$ cat src/rtl/hs_rx_multi.sv
// Multi-channel req/ack receiver: per-channel request synchronisers, round-robin
// arbitration into a shared FIFO, drained through a valid/ready port tagged by channel.
module hs_rx_multi #(
    parameter int unsigned N           = 8,
    parameter int unsigned CH          = 2,
    parameter int unsigned SYNC_STAGES = 2,
    parameter int unsigned DEPTH       = 4,
    parameter int unsigned ACK_MODE    = 1
) (
    input  logic                                   clkb,
    input  logic                                   rst,
    input  logic [CH-1:0]                          data_req,
    input  logic [CH*N-1:0]                        data,
    output logic [CH-1:0]                          data_ack,
    output logic                                   out_valid,
    input  logic                                   out_ready,
    output logic [N-1:0]                           out_data,
    output logic [((CH > 1) ? $clog2(CH) : 1)-1:0] out_ch,
    output logic [$clog2(DEPTH+1)-1:0]             fifo_count
);

    localparam int unsigned CW   = (CH > 1) ? $clog2(CH) : 1;
    localparam int unsigned AW   = $clog2(DEPTH);
    localparam int unsigned CNTW = $clog2(DEPTH + 1);

    typedef enum logic [1:0] {IDLE, PEND, ACKW} ch_state_e;

    ch_state_e       st [CH];
    logic [CH-1:0]   sync_q [SYNC_STAGES];
    logic [CH-1:0]   req_s;
    logic [CH-1:0]   req_p;
    logic [CH-1:0]   rise;

    logic [CW-1:0]   rr_ptr;
    logic            gnt_vld;
    logic [CW-1:0]   gnt_idx;
    logic [CH-1:0]   gnt_oh;
    logic [N-1:0]    wr_data;

    logic [N-1:0]    mem_data [DEPTH];
    logic [CW-1:0]   mem_ch   [DEPTH];
    logic [AW-1:0]   wr_ptr;
    logic [AW-1:0]   rd_ptr;
    logic            pop;
    logic [CNTW-1:0] cnt_nxt;

    // Channel index 'off' positions after 'base', wrapping at CH.
    function automatic logic [CW-1:0] rr_idx(input logic [CW-1:0] base, input int unsigned off);
        int unsigned s;
        s = 32'(base) + off;
        if (s >= CH) s = s - CH;
        return CW'(s);
    endfunction

    assign req_s = sync_q[SYNC_STAGES-1];
    assign rise  = req_s & ~req_p;
    assign pop   = out_valid & out_ready;

    assign out_data = out_valid ? mem_data[rd_ptr] : '0;
    assign out_ch   = out_valid ? mem_ch[rd_ptr]   : '0;

    // Round-robin search over pending channels, blocked only by the registered count.
    always_comb begin
        gnt_vld = 1'b0;
        gnt_idx = '0;
        gnt_oh  = '0;
        wr_data = '0;
        if (fifo_count < CNTW'(DEPTH)) begin
            for (int unsigned i = 0; i < CH; i++) begin
                if (!gnt_vld && st[rr_idx(rr_ptr, i)] == PEND) begin
                    gnt_vld = 1'b1;
                    gnt_idx = rr_idx(rr_ptr, i);
                end
            end
        end
        for (int unsigned c = 0; c < CH; c++) begin
            if (gnt_vld && gnt_idx == CW'(c)) begin
                gnt_oh[c] = 1'b1;
                wr_data   = data[c*N +: N];
            end
        end
    end

    always_comb begin
        cnt_nxt = fifo_count;
        case ({gnt_vld, pop})
            2'b10:   cnt_nxt = fifo_count + CNTW'(1);
            2'b01:   cnt_nxt = fifo_count - CNTW'(1);
            default: cnt_nxt = fifo_count;
        endcase
    end

    always_ff @(posedge clkb) begin
        if (gnt_vld) begin
            mem_data[wr_ptr] <= wr_data;
            mem_ch[wr_ptr]   <= gnt_idx;
        end
    end

    always_ff @(posedge clkb) begin
        if (rst) begin
            for (int unsigned s = 0; s < SYNC_STAGES; s++) sync_q[s] <= '0;
            for (int unsigned c = 0; c < CH; c++) st[c] <= IDLE;
            req_p      <= '0;
            data_ack   <= '0;
            rr_ptr     <= '0;
            wr_ptr     <= '0;
            rd_ptr     <= '0;
            fifo_count <= '0;
            out_valid  <= 1'b0;
        end else begin
            sync_q[0] <= data_req;
            for (int unsigned s = 1; s < SYNC_STAGES; s++) sync_q[s] <= sync_q[s-1];
            req_p <= req_s;

            for (int unsigned c = 0; c < CH; c++) begin
                case (st[c])
                    IDLE:    if (rise[c]) st[c] <= PEND;
                    PEND:    if (gnt_oh[c]) st[c] <= (ACK_MODE == 0) ? IDLE : ACKW;
                    ACKW:    if (!req_s[c]) st[c] <= IDLE;
                    default: st[c] <= IDLE;
                endcase
                // Pulse mode acks only the grant edge; 4-phase holds while the request stays up.
                data_ack[c] <= (ACK_MODE == 0) ? gnt_oh[c]
                                               : (gnt_oh[c] | ((st[c] == ACKW) & req_s[c]));
            end

            if (gnt_vld) begin
                wr_ptr <= wr_ptr + AW'(1);
                rr_ptr <= rr_idx(gnt_idx, 1);
            end
            if (pop) rd_ptr <= rd_ptr + AW'(1);
            fifo_count <= cnt_nxt;
            out_valid  <= (cnt_nxt != '0);
        end
    end

endmodule

$ cat config.mk
export PLATFORM = ihp-sg13g2
export DESIGN_NAME = hs_rx_multi
export DESIGN_NICKNAME = d
export VERILOG_FILES = /design/src/rtl/hs_rx_multi.sv
export SDC_FILE = /design/constraint.sdc
export NUM_CORES = 1
export LEC_CHECK = 0
export BUFFER_PORTS_ARGS = -buffer_cell sg13g2_buf_2
export CAP_MARGIN = 20
export CORE_UTILIZATION = 57
export CTS_CLUSTER_DIAMETER = 200
export DETAILED_ROUTE_END_ITERATION = 6
export PLACE_DENSITY = 0.85
export SLEW_MARGIN = 20
export SYNTH_ARGS = -nofsm -noshare
export SYNTH_HDL_FRONTEND = slang
export SYNTH_SLANG_ARGS = --single-unit
$ cat constraint.sdc
create_clock -name clkb -period 1.2 [get_ports clkb]
set_input_delay 0.12 -clock clkb [delete_from_list [all_inputs] [get_ports clkb]]
set_output_delay 0.12 -clock clkb [all_outputs]
set_load 0.03 [all_outputs]
==> run_results.csv, run 1 <==
group,metric,value,unit
run_status,status,"finished, violations left",
run_status,violations,"max-fanout violations",
grt,grt_max_degree,17,
synth,synth_cells,234,
floorplanning,n_tap_cell,0,
timing,hold_viol,0,
place,dp_hpwl,5920,um
cts,cts_buffers,17,
worst_setup_path,end_kind,"output pin",
layout,antenna_cells,0,
cts,cts_max_path_buffers,2,
floorplanning,die_w,127,um
worst_setup_path,setup.worst_path.class,"reg2out",
place,gp_congestion,0.486,
timing,fin_crit_sh,97.2,%
grt,grt_antenna_before_repair,0,
cts,clk_pin_slew,0.03,ns
route,dr.pass1.iters,4,
worst_setup_path,startpoint_type,"flip-flop",
timing,rsz0062_at_grt,"yes",
power,power.total,6.01,mW
synth,post-synth-top-area-cell,"dfrbpq_1",
layout,syn_to_final_growth,28.1,%
cts,clkSinkCount,59,
layout,drive_above_1_share,19.3,%
route,final_antenna_net_count,0,
grt,first_global_vias,1946,
synth,yosys-top-cells-area,"dfrbpq_1 60%, mux4_1 7.1%, o21ai_1 6.2%, nand2_1 5.5%, mux2_1 2.2%",
worst_setup_path,ff2ff_path_depth,5,
cts,root_buffer,"buf_4",
place,portBuffers,35,
power,p_per_area,966,mW/mm^2
route,vias_per_cell,5.21,
floorplanning,dieArea,0.0162,mm^2
worst_setup_path,crit_required,1.08,ns
worst_setup_path,reg2reg_to,"mem_data[0][1]",
worst_setup_path,cp_max_fo,8,
worst_setup_path,cp.arrival,1.05,ns
floorplanning,rows,24,
hold_path,hold_depth,4,
hold_path,hp-start,"out_ready",
layout,fin_area,0.00622,mm^2
cts,cts_tree,"built",
route,avgRoutedWirePerCell,22.0,um
power,peakVddDrop,6780,uV
synth,synth_top_area_share,59.5,%
timing,period_needed,1.17,ns
route,drtIter0Drc,114,
layout,nets,386,
synth,synth_area_per_cell,20.7,um^2
route,finalWirelength,8080,um
synth,ys_types,28,
timing,slew_viol_final,0,
place,place_area,0.00561,mm^2
grt,grt_overflow,0,
hold_path,hold_path_class,"in2reg",
route,drc,0,
worst_setup_path,r2r-start,"st[0][1]",
run,drv_cap,0,
cts,clock_latency,0.33,ns
synth,netlist_area,0.00486,mm^2
synth,ys_ff_latch,59,
timing,setup_viol,0,
grt,grt_pass1_wl,12300,um
synth,yosysSeqAreaShare,59.5,%
cts,htree_levels,4,
synth,synth_warnings,1,
floorplanning,die_h,127,um
timing,finClkSkew,0.00229,ns
grt,track_usage,7.25,%
timing,tightestPinTransition,0.236,ns
power,p_leak,172,nW
timing,drv_fanout,1,
timing,max_freq,857,MHz
worst_setup_path,ff2ff_setup_slack,0.05,ns
floorplanning,core_region_area,0.00832,mm^2
timing,relSlewSlack,90.6,%
route,vias,1917,
floorplanning,ios,36,
floorplanning,initial_core_util,58.4,%
worst max-delay path, stage by stage, from the launching register on:
cell	delay, ns
dfrbpq_2	0.21
buf_16	0.09
mux4_1	0.24
and2_1	0.09
buf_4	0.09
cells by family (layout without fill, tap and decap cells):
| group | count (synthesis) | after routing | synth area share [%] |
|---|---|---|---|
| AO/OA/AOI/OAI | 50 | 50 | 9.78 |
| XOR/XNOR | 5 | 5 | 1.49 |
| buffers and inverters | 18 | 94 | 4.63 |
| flip-flops | 59 | 59 | 59.5 |
| multiplexers | 15 | 15 | 9.31 |
| other | 1 | 59 | 0.149 |
| AND/OR/NAND/NOR | 86 | 86 | 15.1 |
metal layers:
layer   GRT usage (%)  part of all wire (%)  routed length [um]  vias to the layer above
Metal5              0                     0                   0                        -
Metal4              0                   1.3                 104                        0
Metal3           10.7                    39                3180                       26
Metal2           19.3                    59                4810                      822
Metal1              -                     -                   -                     1069
cell usage after synthesis:
master    number
a21oi_1        7
a21oi_2        1
a22oi_1        9
and2_1        10
buf_1          4
buf_2          3
buf_4          4
buf_8          4
dfrbpq_1      59
inv_1          3
mux2_1         6
mux4_1         9
nand2_1       37
nand2b_2       2
nand3_1        2
nand3b_1       2
nor2_1        14
nor2b_1        9
nor3_1         2
nor3_2         2
nor4_1         2
o21ai_1       33
or2_1          2
or3_1          1
or4_1          1
tiehi          1
xnor2_1        3
xor2_1         2
per-stage QoR:
stage / instances / hold slack [ns] / setup TNS (ns) / util (%) / worst slack (ns)
2_1_floorplan: 292 / 0.180 / 0 / - / 0.110
6_report: 368 / 0.0929 / 0 / 74.8 / 0.0334
3_3_place_gp: 337 / 0.248 / 0 / 67.5 / 0.115
3_5_place_dp: 337 / 0.254 / 0 / 67.5 / 0.0898
4_1_cts: 363 / 0.0838 / 0 / 73.7 / 0.00554
5_1_grt: 368 / 0.0858 / -0.175 / 74.8 / -0.0333
cells in the final DEF (no fill, tap or decap):
cell type and count:
a21oi_1 7, a21oi_2 1, a22oi_1 9, and2_1 10
buf_1 19, buf_16 1, buf_2 33, buf_4 13
buf_8 17, dfrbpq_1 58, dfrbpq_2 1, dlygate4sd3_1 3
inv_1 8, mux2_1 6, mux4_1 9, nand2_1 37
nand2b_2 2, nand3_1 2, nand3b_1 2, nor2_1 14
nor2b_1 9, nor3_1 2, nor3_2 2, nor4_1 2
o21ai_1 33, or2_1 2, or3_1 1, or4_2 1
tiehi 59, xnor2_1 3, xor2_1 2
sequential cells by signal, summed over array words and instances (netlist names), named ones only:
name	count
rr_ptr	1
sync_q	4
req_p	2
mem_data	32
out_valid	1
fifo_count	3
st	4
data_ack	2
wr_ptr	2
mem_ch	4
rd_ptr	2
power by group:
group          internal [mW]  switching [mW]  total [mW]
clock network           1.01           0.546        1.56
registers               3.22           0.196        3.42
logic                  0.531           0.498        1.03
final cells by class:
| class | count | area, um^2 |
|---|---|---|
| timing repair buffer | 69 | 729 |
| fill | 370 | 2100 |
| inverter | 3 | 16.3 |
| clock inverter | 5 | 27.2 |
| multi-input combinational | 156 | 1730 |
| sequential | 59 | 2890 |
| clock buffer | 17 | 392 |
| tie | 59 | 428 |
worst max path at each step:
stage	startpoint	endpoint	slack, ns	cells after the start
after global placement	st[0][1]	mem_data[0][6]	0.11	5
after CTS	flip-flop	out_data[3]	0.006	4
after detailed placement	st[0][1]	mem_data[0][4]	0.09	5
final	flip-flop	out_data[3]	0.03	4
after floorplan	fifo_count[2]	out_valid	0.11	5
after global routing	st[0][1]	mem_data[3][7]	-0.03	5
timing repair:
action	CTS	global route
hold buffers	3	0
endpoints found under the hold margin	3	0
setup buffers	1	6
gates cloned	0	0
pin swaps	0	3
setup endpoints to repair	9	18
resized for setup	5	11
Note: power is estimated with default switching activity, not from simulation.
==> run 2: changes to the inputs <==
- ABC_AREA: default -> 1
==> run 2 against run 1 <==
Compared with the run above:
- the run ends with max-fanout violations, negative setup slack unresolved
- sequential power up 12%
- highest routed layer unchanged
- register-to-register slack about the same
- combinational power up 96%
- largest cell class unchanged
- global-route usage up 0.80 points
- design area up 8.6%
- total power up 23%
- count of clock-buffer cells in the layout unchanged
==> run_results.csv, run 2 <==
group,metric,value,unit
timing,relSlewSlack,90.1,%
synth,synth_top_area_share,56.5,%
cts,clkSinkCount,59,
synth,post-synth-top-area-cell,"dfrbpq_1",
power,seqPwrFrac,51.6,%
synth,synth_warnings,1,
run_status,violations,"max-fanout violations, negative setup slack",
place,portBuffers,35,
route,vias,2545,
hold_path,hold_depth,3,
worst_setup_path,ff2ff_path_depth,9,
power,pwr-share-clk,21.2,%
route,vias_per_cell,5.53,
synth,ys_types,23,
timing,fin_hold_ws,0.0953,ns
synth,yosys_most_used_dff,"dfrbpq_1",
worst_setup_path,crit_required,1.08,ns
cts,cts_max_path_buffers,2,
floorplanning,ios,36,
power,netSwitchingPower,1.99,mW
layout,top_register,"mem_data",
floorplanning,die_w,130,um
power,switching_share,26.9,%
timing,setup_viol,1,
layout,fin_area,0.00676,mm^2
route,avgRoutedWirePerCell,21.8,um
worst_setup_path,reg2reg_to,"mem_data[2][5]",
floorplanning,n_tap_cell,0,
cts,cts_buffers,17,
route,drtIter0Drc,212,
power,p_leak,168,nW
layout,syn_to_final_growth,32.1,%
layout,nets,478,
layout,largest_register_ffs,32,
worst_setup_path,worstPathCellList,"buf_8, buf_8, nand2b_1, nand3_1, a21oi_2, buf_8",
worst_setup_path,ff2ff_setup_slack,0.06,ns
floorplanning,initial_core_util,59.9,%
cts,clock_latency,0.33,ns
grt,grt_max_degree,17,
route,finalWirelength,10000,um
floorplanning,dieArea,0.0168,mm^2
timing,hold_viol,0,
place,gp_congestion,0.513,
run_status,status,"finished, violations left",
timing,rsz0062_at_grt,"yes",
worst_setup_path,critPathSlowestCell,"dfrbpq_2",
timing,slew_viol_final,0,
synth,synthTopCellsByCount,"59 x dfrbpq_1, 56 x a21oi_1, 45 x nor2_1",
grt,grt_antenna_before_repair,0,
worst_setup_path,cp_max_fo,7,
layout,drive_above_1_share,23.7,%
synth,synth_cells,314,
layout,antenna_cells,0,
synth,yosysSeqAreaShare,56.5,%
timing,tightestPinTransition,0.248,ns
timing,fin_crit_sh,100,%
synth,yosysMostFrequentCell,"dfrbpq_1",
timing,period_needed,1.20,ns
timing,drv_fanout,1,
cts,htree_levels,4,
worst_setup_path,end_kind,"output pin",
synth,ys_ff_latch,59,
cts,root_buffer,"buf_4",
synth,yosys-top-cells-area,"dfrbpq_1 57%, a21oi_1 9.9%, nor2_1 6.4%, nand2b_1 3.2%, inv_1 2.9%",
layout,fin_util,79.1,%
run,drv_cap,0,
worst_setup_path,cpPeakStageDelay,0.22,ns
power,p_int,5.42,mW
floorplanning,core_region_area,0.00853,mm^2
floorplanning,die_h,130,um
route,final_antenna_net_count,0,
route,dr.pass1.iters,4,
synth,synth_area_per_cell,16.3,um^2
worst_setup_path,critPathTopFamily,"buffers and inverters",
hold_path,min_to,"mem_data[0][4]",
hold_path,hold_path_class,"in2reg",
worst_setup_path,startpoint_type,"flip-flop",
timing,finClkSkew,0.00597,ns
place,place_area,0.00593,mm^2
floorplanning,rows,24,
grt,first_global_vias,2474,
place,dp_hpwl,7140,um
timing,max_freq,831,MHz
power,comb_power_share,27.2,%
grt,grt_overflow,0,
hold_path,hp-start,"data[4]",
timing,fin_ws,-0.00279,ns
layout,final_cell_mix,"59 x tiehi, 56 x dfrbpq_1, 47 x a21oi_1",
worst_setup_path,r2r-start,"st[0][1]",
route,drc,0,
synth,netlist_area,0.00511,mm^2
worst_setup_path,crit_top_cell,"buf_8",
layout,layout_commonest_cell,"tiehi",
cts,clk_pin_slew,0.03,ns
power,p_per_area,1100,mW/mm^2
worst_setup_path,cp.arrival,1.08,ns
worst_setup_path,worst-path-buf-inv,3,
power,peakVddDrop,12000,uV
worst_setup_path,setup.worst_path.class,"reg2out",
grt,grt_pass1_wl,15200,um
grt,track_usage,8.06,%
cts,cts_tree,"built",
==> run 2: cell types whose count changed after synthesis, moves of 4 or more <==
cell and change:
a21oi_1 +49, and2_1 -10, buf_4 -4, inv_1 +24, mux2_1 -5, mux4_1 -9, nand2_1 -19, nand2_2 +8
nand2b_1 +18, nand3_1 +12, nor2_1 +31, nor2_2 +4, nor3_1 +6, o21ai_1 -17
==> run 2: final cells by class <==
cell class,instances,area (um^2)
clock buffer,17,392
clock inverter,5,27.2
fill,319,1780
inverter,32,209
multi-input combinational,211,1940
sequential,59,2900
tie,59,428
timing repair buffer,77,867
==> run 2: worst register-to-register path, stage delays in order, from the launching register on <==
cell and delay [ns]:
dfrbpq_2 0.19, inv_4 0.04, nand2_2 0.06, nand2_2 0.04, nand2_2 0.10, buf_8 0.11
nor3_2 0.16, buf_4 0.17, nor2_1 0.05, a21oi_1 0.09
==> run 2: cells by family (layout without fill, tap and decap cells) <==
| group | after synthesis | count (layout) | share of synthesized area (%) |
|---|---|---|---|
| AND/OR/NAND/NOR | 125 | 125 | 20.6 |
| XOR/XNOR | 1 | 1 | 0.284 |
| multiplexers | 1 | 1 | 0.355 |
| AO/OA/AOI/OAI | 84 | 84 | 15.5 |
| buffers and inverters | 43 | 131 | 6.60 |
| flip-flops | 59 | 59 | 56.5 |
| other | 1 | 59 | 0.142 |
==> run 2: what timing repair did <==
item                       in CTS  in global routing
hold buffers                    3                  0
setup endpoints to repair      13                 38
hold endpoints to repair        3                  0
setup buffers                   0                 13
pin swaps                       2                 16
resized for setup              24                 29
==> run 2: worst max-delay path by stage <==
stage	startpoint	to	depth (start not counted)
6_report	flip-flop	out_data[0]	6
5_1_grt	flip-flop	out_data[5]	6
4_1_cts	flip-flop	out_data[1]	6
3_5_place_dp	st[0][1]	mem_data[1][2]	10
3_3_place_gp	st[0][1]	mem_data[1][3]	9
2_1_floorplan	fifo_count[2]	mem_data[3][7]	8
==> run 2: per-layer routing <==
layer	global-route usage [%]	vias to the layer above	wire, um	share of wire [%]
Metal2	22.4	1123	5750	57
Metal4	0.248	0	473	4.7
Metal5	0	-	0	0
Metal1	-	1325	-	-
Metal3	11.1	97	3830	38
==> run 2: power groups by stage <==
stage	clock [mW]	sequential (mW)	combinational, mW
2_1_floorplan	0	3.81	1.18
3_3_place_gp	0	3.79	1.65
3_5_place_dp	0	3.82	1.71
4_1_cts	1.59	3.80	1.81
5_1_grt	1.68	3.87	2.22
6_report	1.57	3.82	2.02
==> run 2: metrics by stage <==
stage / power, mW / std cells / setup slack [ns] / setup TNS [ns]
after floorplan: 4.99 / 372 / 0.145 / 0
after global placement: 5.45 / 422 / 0.0908 / 0
after detailed placement: 5.53 / 422 / 0.0187 / 0
after CTS: 7.20 / 447 / -0.00253 / -0.00253
after global routing: 7.77 / 460 / -0.109 / -0.873
final: 7.41 / 460 / -0.00279 / -0.00279
==> run 3: changes to the inputs <==
--- a/config.mk
+++ b/config.mk
@@ -10,6 +10,6 @@
 export CAP_MARGIN = 20
-export CORE_UTILIZATION = 57
+export CORE_UTILIZATION = 32
 export CTS_CLUSTER_DIAMETER = 200
 export DETAILED_ROUTE_END_ITERATION = 6
-export PLACE_DENSITY = 0.85
+export PLACE_DENSITY = 0.54
 export SLEW_MARGIN = 20
@@ -18 +18,2 @@
 export SYNTH_SLANG_ARGS = --single-unit
+export TNS_END_PERCENT = 5
--- a/constraint.sdc
+++ b/constraint.sdc
@@ -3,2 +3,2 @@
 set_output_delay 0.12 -clock clkb [all_outputs]
-set_load 0.03 [all_outputs]
+set_load 0.01 [all_outputs]
==> run 3 against run 2 <==
Compared with the run above:
- the flow finishes with violations (max-fanout violations)
- worst setup slack improved by 0.068 ns
- clock skew decreased by 0.0026 ns
- non-clock buffer count fell by 3
- maximum frequency grew 6.0%
- combinational power is 15% lower
==> run_results.csv, run 3 (synthesis gave the netlist of run 2 again) <==
group,metric,value,unit
timing,max_freq,881,MHz
layout,drive_above_1_share,23.0,%
floorplanning,n_tap_cell,0,
layout,fin_area,0.00666,mm^2
power,p_per_area,1070,mW/mm^2
layout,layout_commonest_cell,"tiehi",
timing,period_needed,1.14,ns
cts,root_buffer,"buf_4",
route,finalWirelength,9510,um
worst_setup_path,ff2ff_path_depth,13,
timing,fin_hold_ws,0.0880,ns
layout,top_register,"mem_data",
place,dp_hpwl,7300,um
layout,nets,475,
floorplanning,die_w,161,um
layout,final_cell_mix,"59 x tiehi, 55 x a21oi_1, 54 x dfrbpq_1",
timing,tightestPinTransition,0.217,ns
cts,cts_buffers,17,
cts,clock_latency,0.33,ns
route,metal3RoutedLength,4100,um
grt,grt_pass1_wl,15100,um
timing,drv_fanout,1,
hold_path,hp-start,"data[5]",
place,dp_slack,0.0270,ns
route,final_antenna_net_count,0,
worst_setup_path,crit_required,1.08,ns
timing,hold_viol,0,
hold_path,hold_path_class,"in2reg",
timing,finClkSkew,0.00342,ns
timing,relSlewSlack,91.3,%
timing,rsz0062_at_grt,"yes",
worst_setup_path,setup.worst_path.class,"reg2out",
layout,syn_to_final_growth,30.1,%
power,power.total,7.10,mW
layout,largest_register_ffs,32,
layout,regArea,0.00290,mm^2
place,gp_congestion,0.471,
grt,track_usage,5.28,%
timing,setup_viol,0,
power,p_leak,598,nW
cts,htree_levels,4,
hold_path,hold_depth,3,
power,peakVddDrop,20100,uV
worst_setup_path,end_kind,"output pin",
run,drv_cap,0,
cts,cts_tree,"built",
route,metal4WireLength,123,um
layout,multi_input_area,0.00189,mm^2
layout,nFillCells,990,
grt,grt_max_degree,17,
floorplanning,ios,36,
cts,cts_max_path_buffers,2,
cts,clk_pin_slew,0.03,ns
floorplanning,rows,33,
route,dr.pass1.iters,4,
layout,fin_util,42.4,%
worst_setup_path,cp_max_fo,8,
floorplanning,die_h,161,um
grt,first_global_vias,2462,
cts,clkSinkCount,59,
floorplanning,dieArea,0.0261,mm^2
route,drtIter0Drc,93,
floorplanning,initial_core_util,32.6,%
worst_setup_path,cp.arrival,1.02,ns
timing,slew_viol_final,0,
timing,fin_ws,0.0648,ns
floorplanning,core_region_area,0.0157,mm^2
timing,fin_crit_sh,94.6,%
route,vias,2350,
worst_setup_path,r2r-start,"st[0][1]",
route,drc,0,
layout,antenna_cells,0,
grt,grt_antenna_before_repair,0,
worst_setup_path,startpoint_type,"flip-flop",
route,avgRoutedWirePerCell,20.8,um
place,portBuffers,35,
route,route.layer.metal2.wl,5290,um
route,vias_per_cell,5.14,
run_status,violations,"max-fanout violations",
place,place_area,0.00597,mm^2
grt,grt_overflow,0,
run_status,status,"finished, violations left",
==> run 3: cell count changes in the layout (fill, tap and decap cells not counted) <==
cell	previous run	this run
a21oi_1	47	55
a21oi_2	11	3
buf_1	19	15
buf_2	40	44
buf_4	5	4
buf_8	27	25
dfrbpq_1	56	54
dfrbpq_2	3	5
inv_1	30	29
inv_2	3	4
inv_4	3	4
inv_8	1	0
==> run 3: path summary, 6_finish.rpt <==
check	slack, ns	end
min	0.09	mem_data[1][5]
max reg2reg	0.09	out_valid
max	0.06	out_data[7]
min reg2reg	0.25	sync_q[0][2]
==> run 3: area by class of cell <==
class	instances	area share, %
Inverter	32	3.05
Timing Repair Buffer	74	12.2
Clock inverter	5	0.409
Sequential cell	59	43.6
Clock buffer	17	5.89
Multi-Input combinational cell	211	28.4
Tie cell	59	6.43
==> run 3: timing repair <==
item | in CTS | in global routing
hold buffers | 3 | 0
pin swaps | 0 | 11
setup buffers | 0 | 7
gates resized for setup | 17 | 18
endpoints found under the setup margin | 9 | 35
endpoints found under the hold margin | 3 | 0
==> run 3: critical path, stage by stage (launching register included) <==
cell and delay, ns:
dfrbpq_2 0.21, inv_4 0.05, buf_8 0.09, buf_8 0.07, o21ai_1 0.08, a21oi_1 0.09
buf_2 0.10
==> run 3: where the power goes <==
group          switching [mW]  internal [mW]
sequential              0.235           3.55
clock                   0.577           1.01
combinational           0.930          0.790
==> run 3: routing by layer <==
metal / track usage (%) / share of wire (%)
Metal2: 13.1 / 56
Metal3: 8.53 / 43
Metal4: 0 / 1.3
Metal5: 0 / 0
==> run 3: stage by stage <==
step / setup TNS (ns) / cells
3_5_place_dp: 0 / 425
4_1_cts: -0.00865 / 450
3_3_place_gp: 0 / 425
6_report: 0 / 457
5_1_grt: -0.0718 / 457
2_1_floorplan: 0 / 372
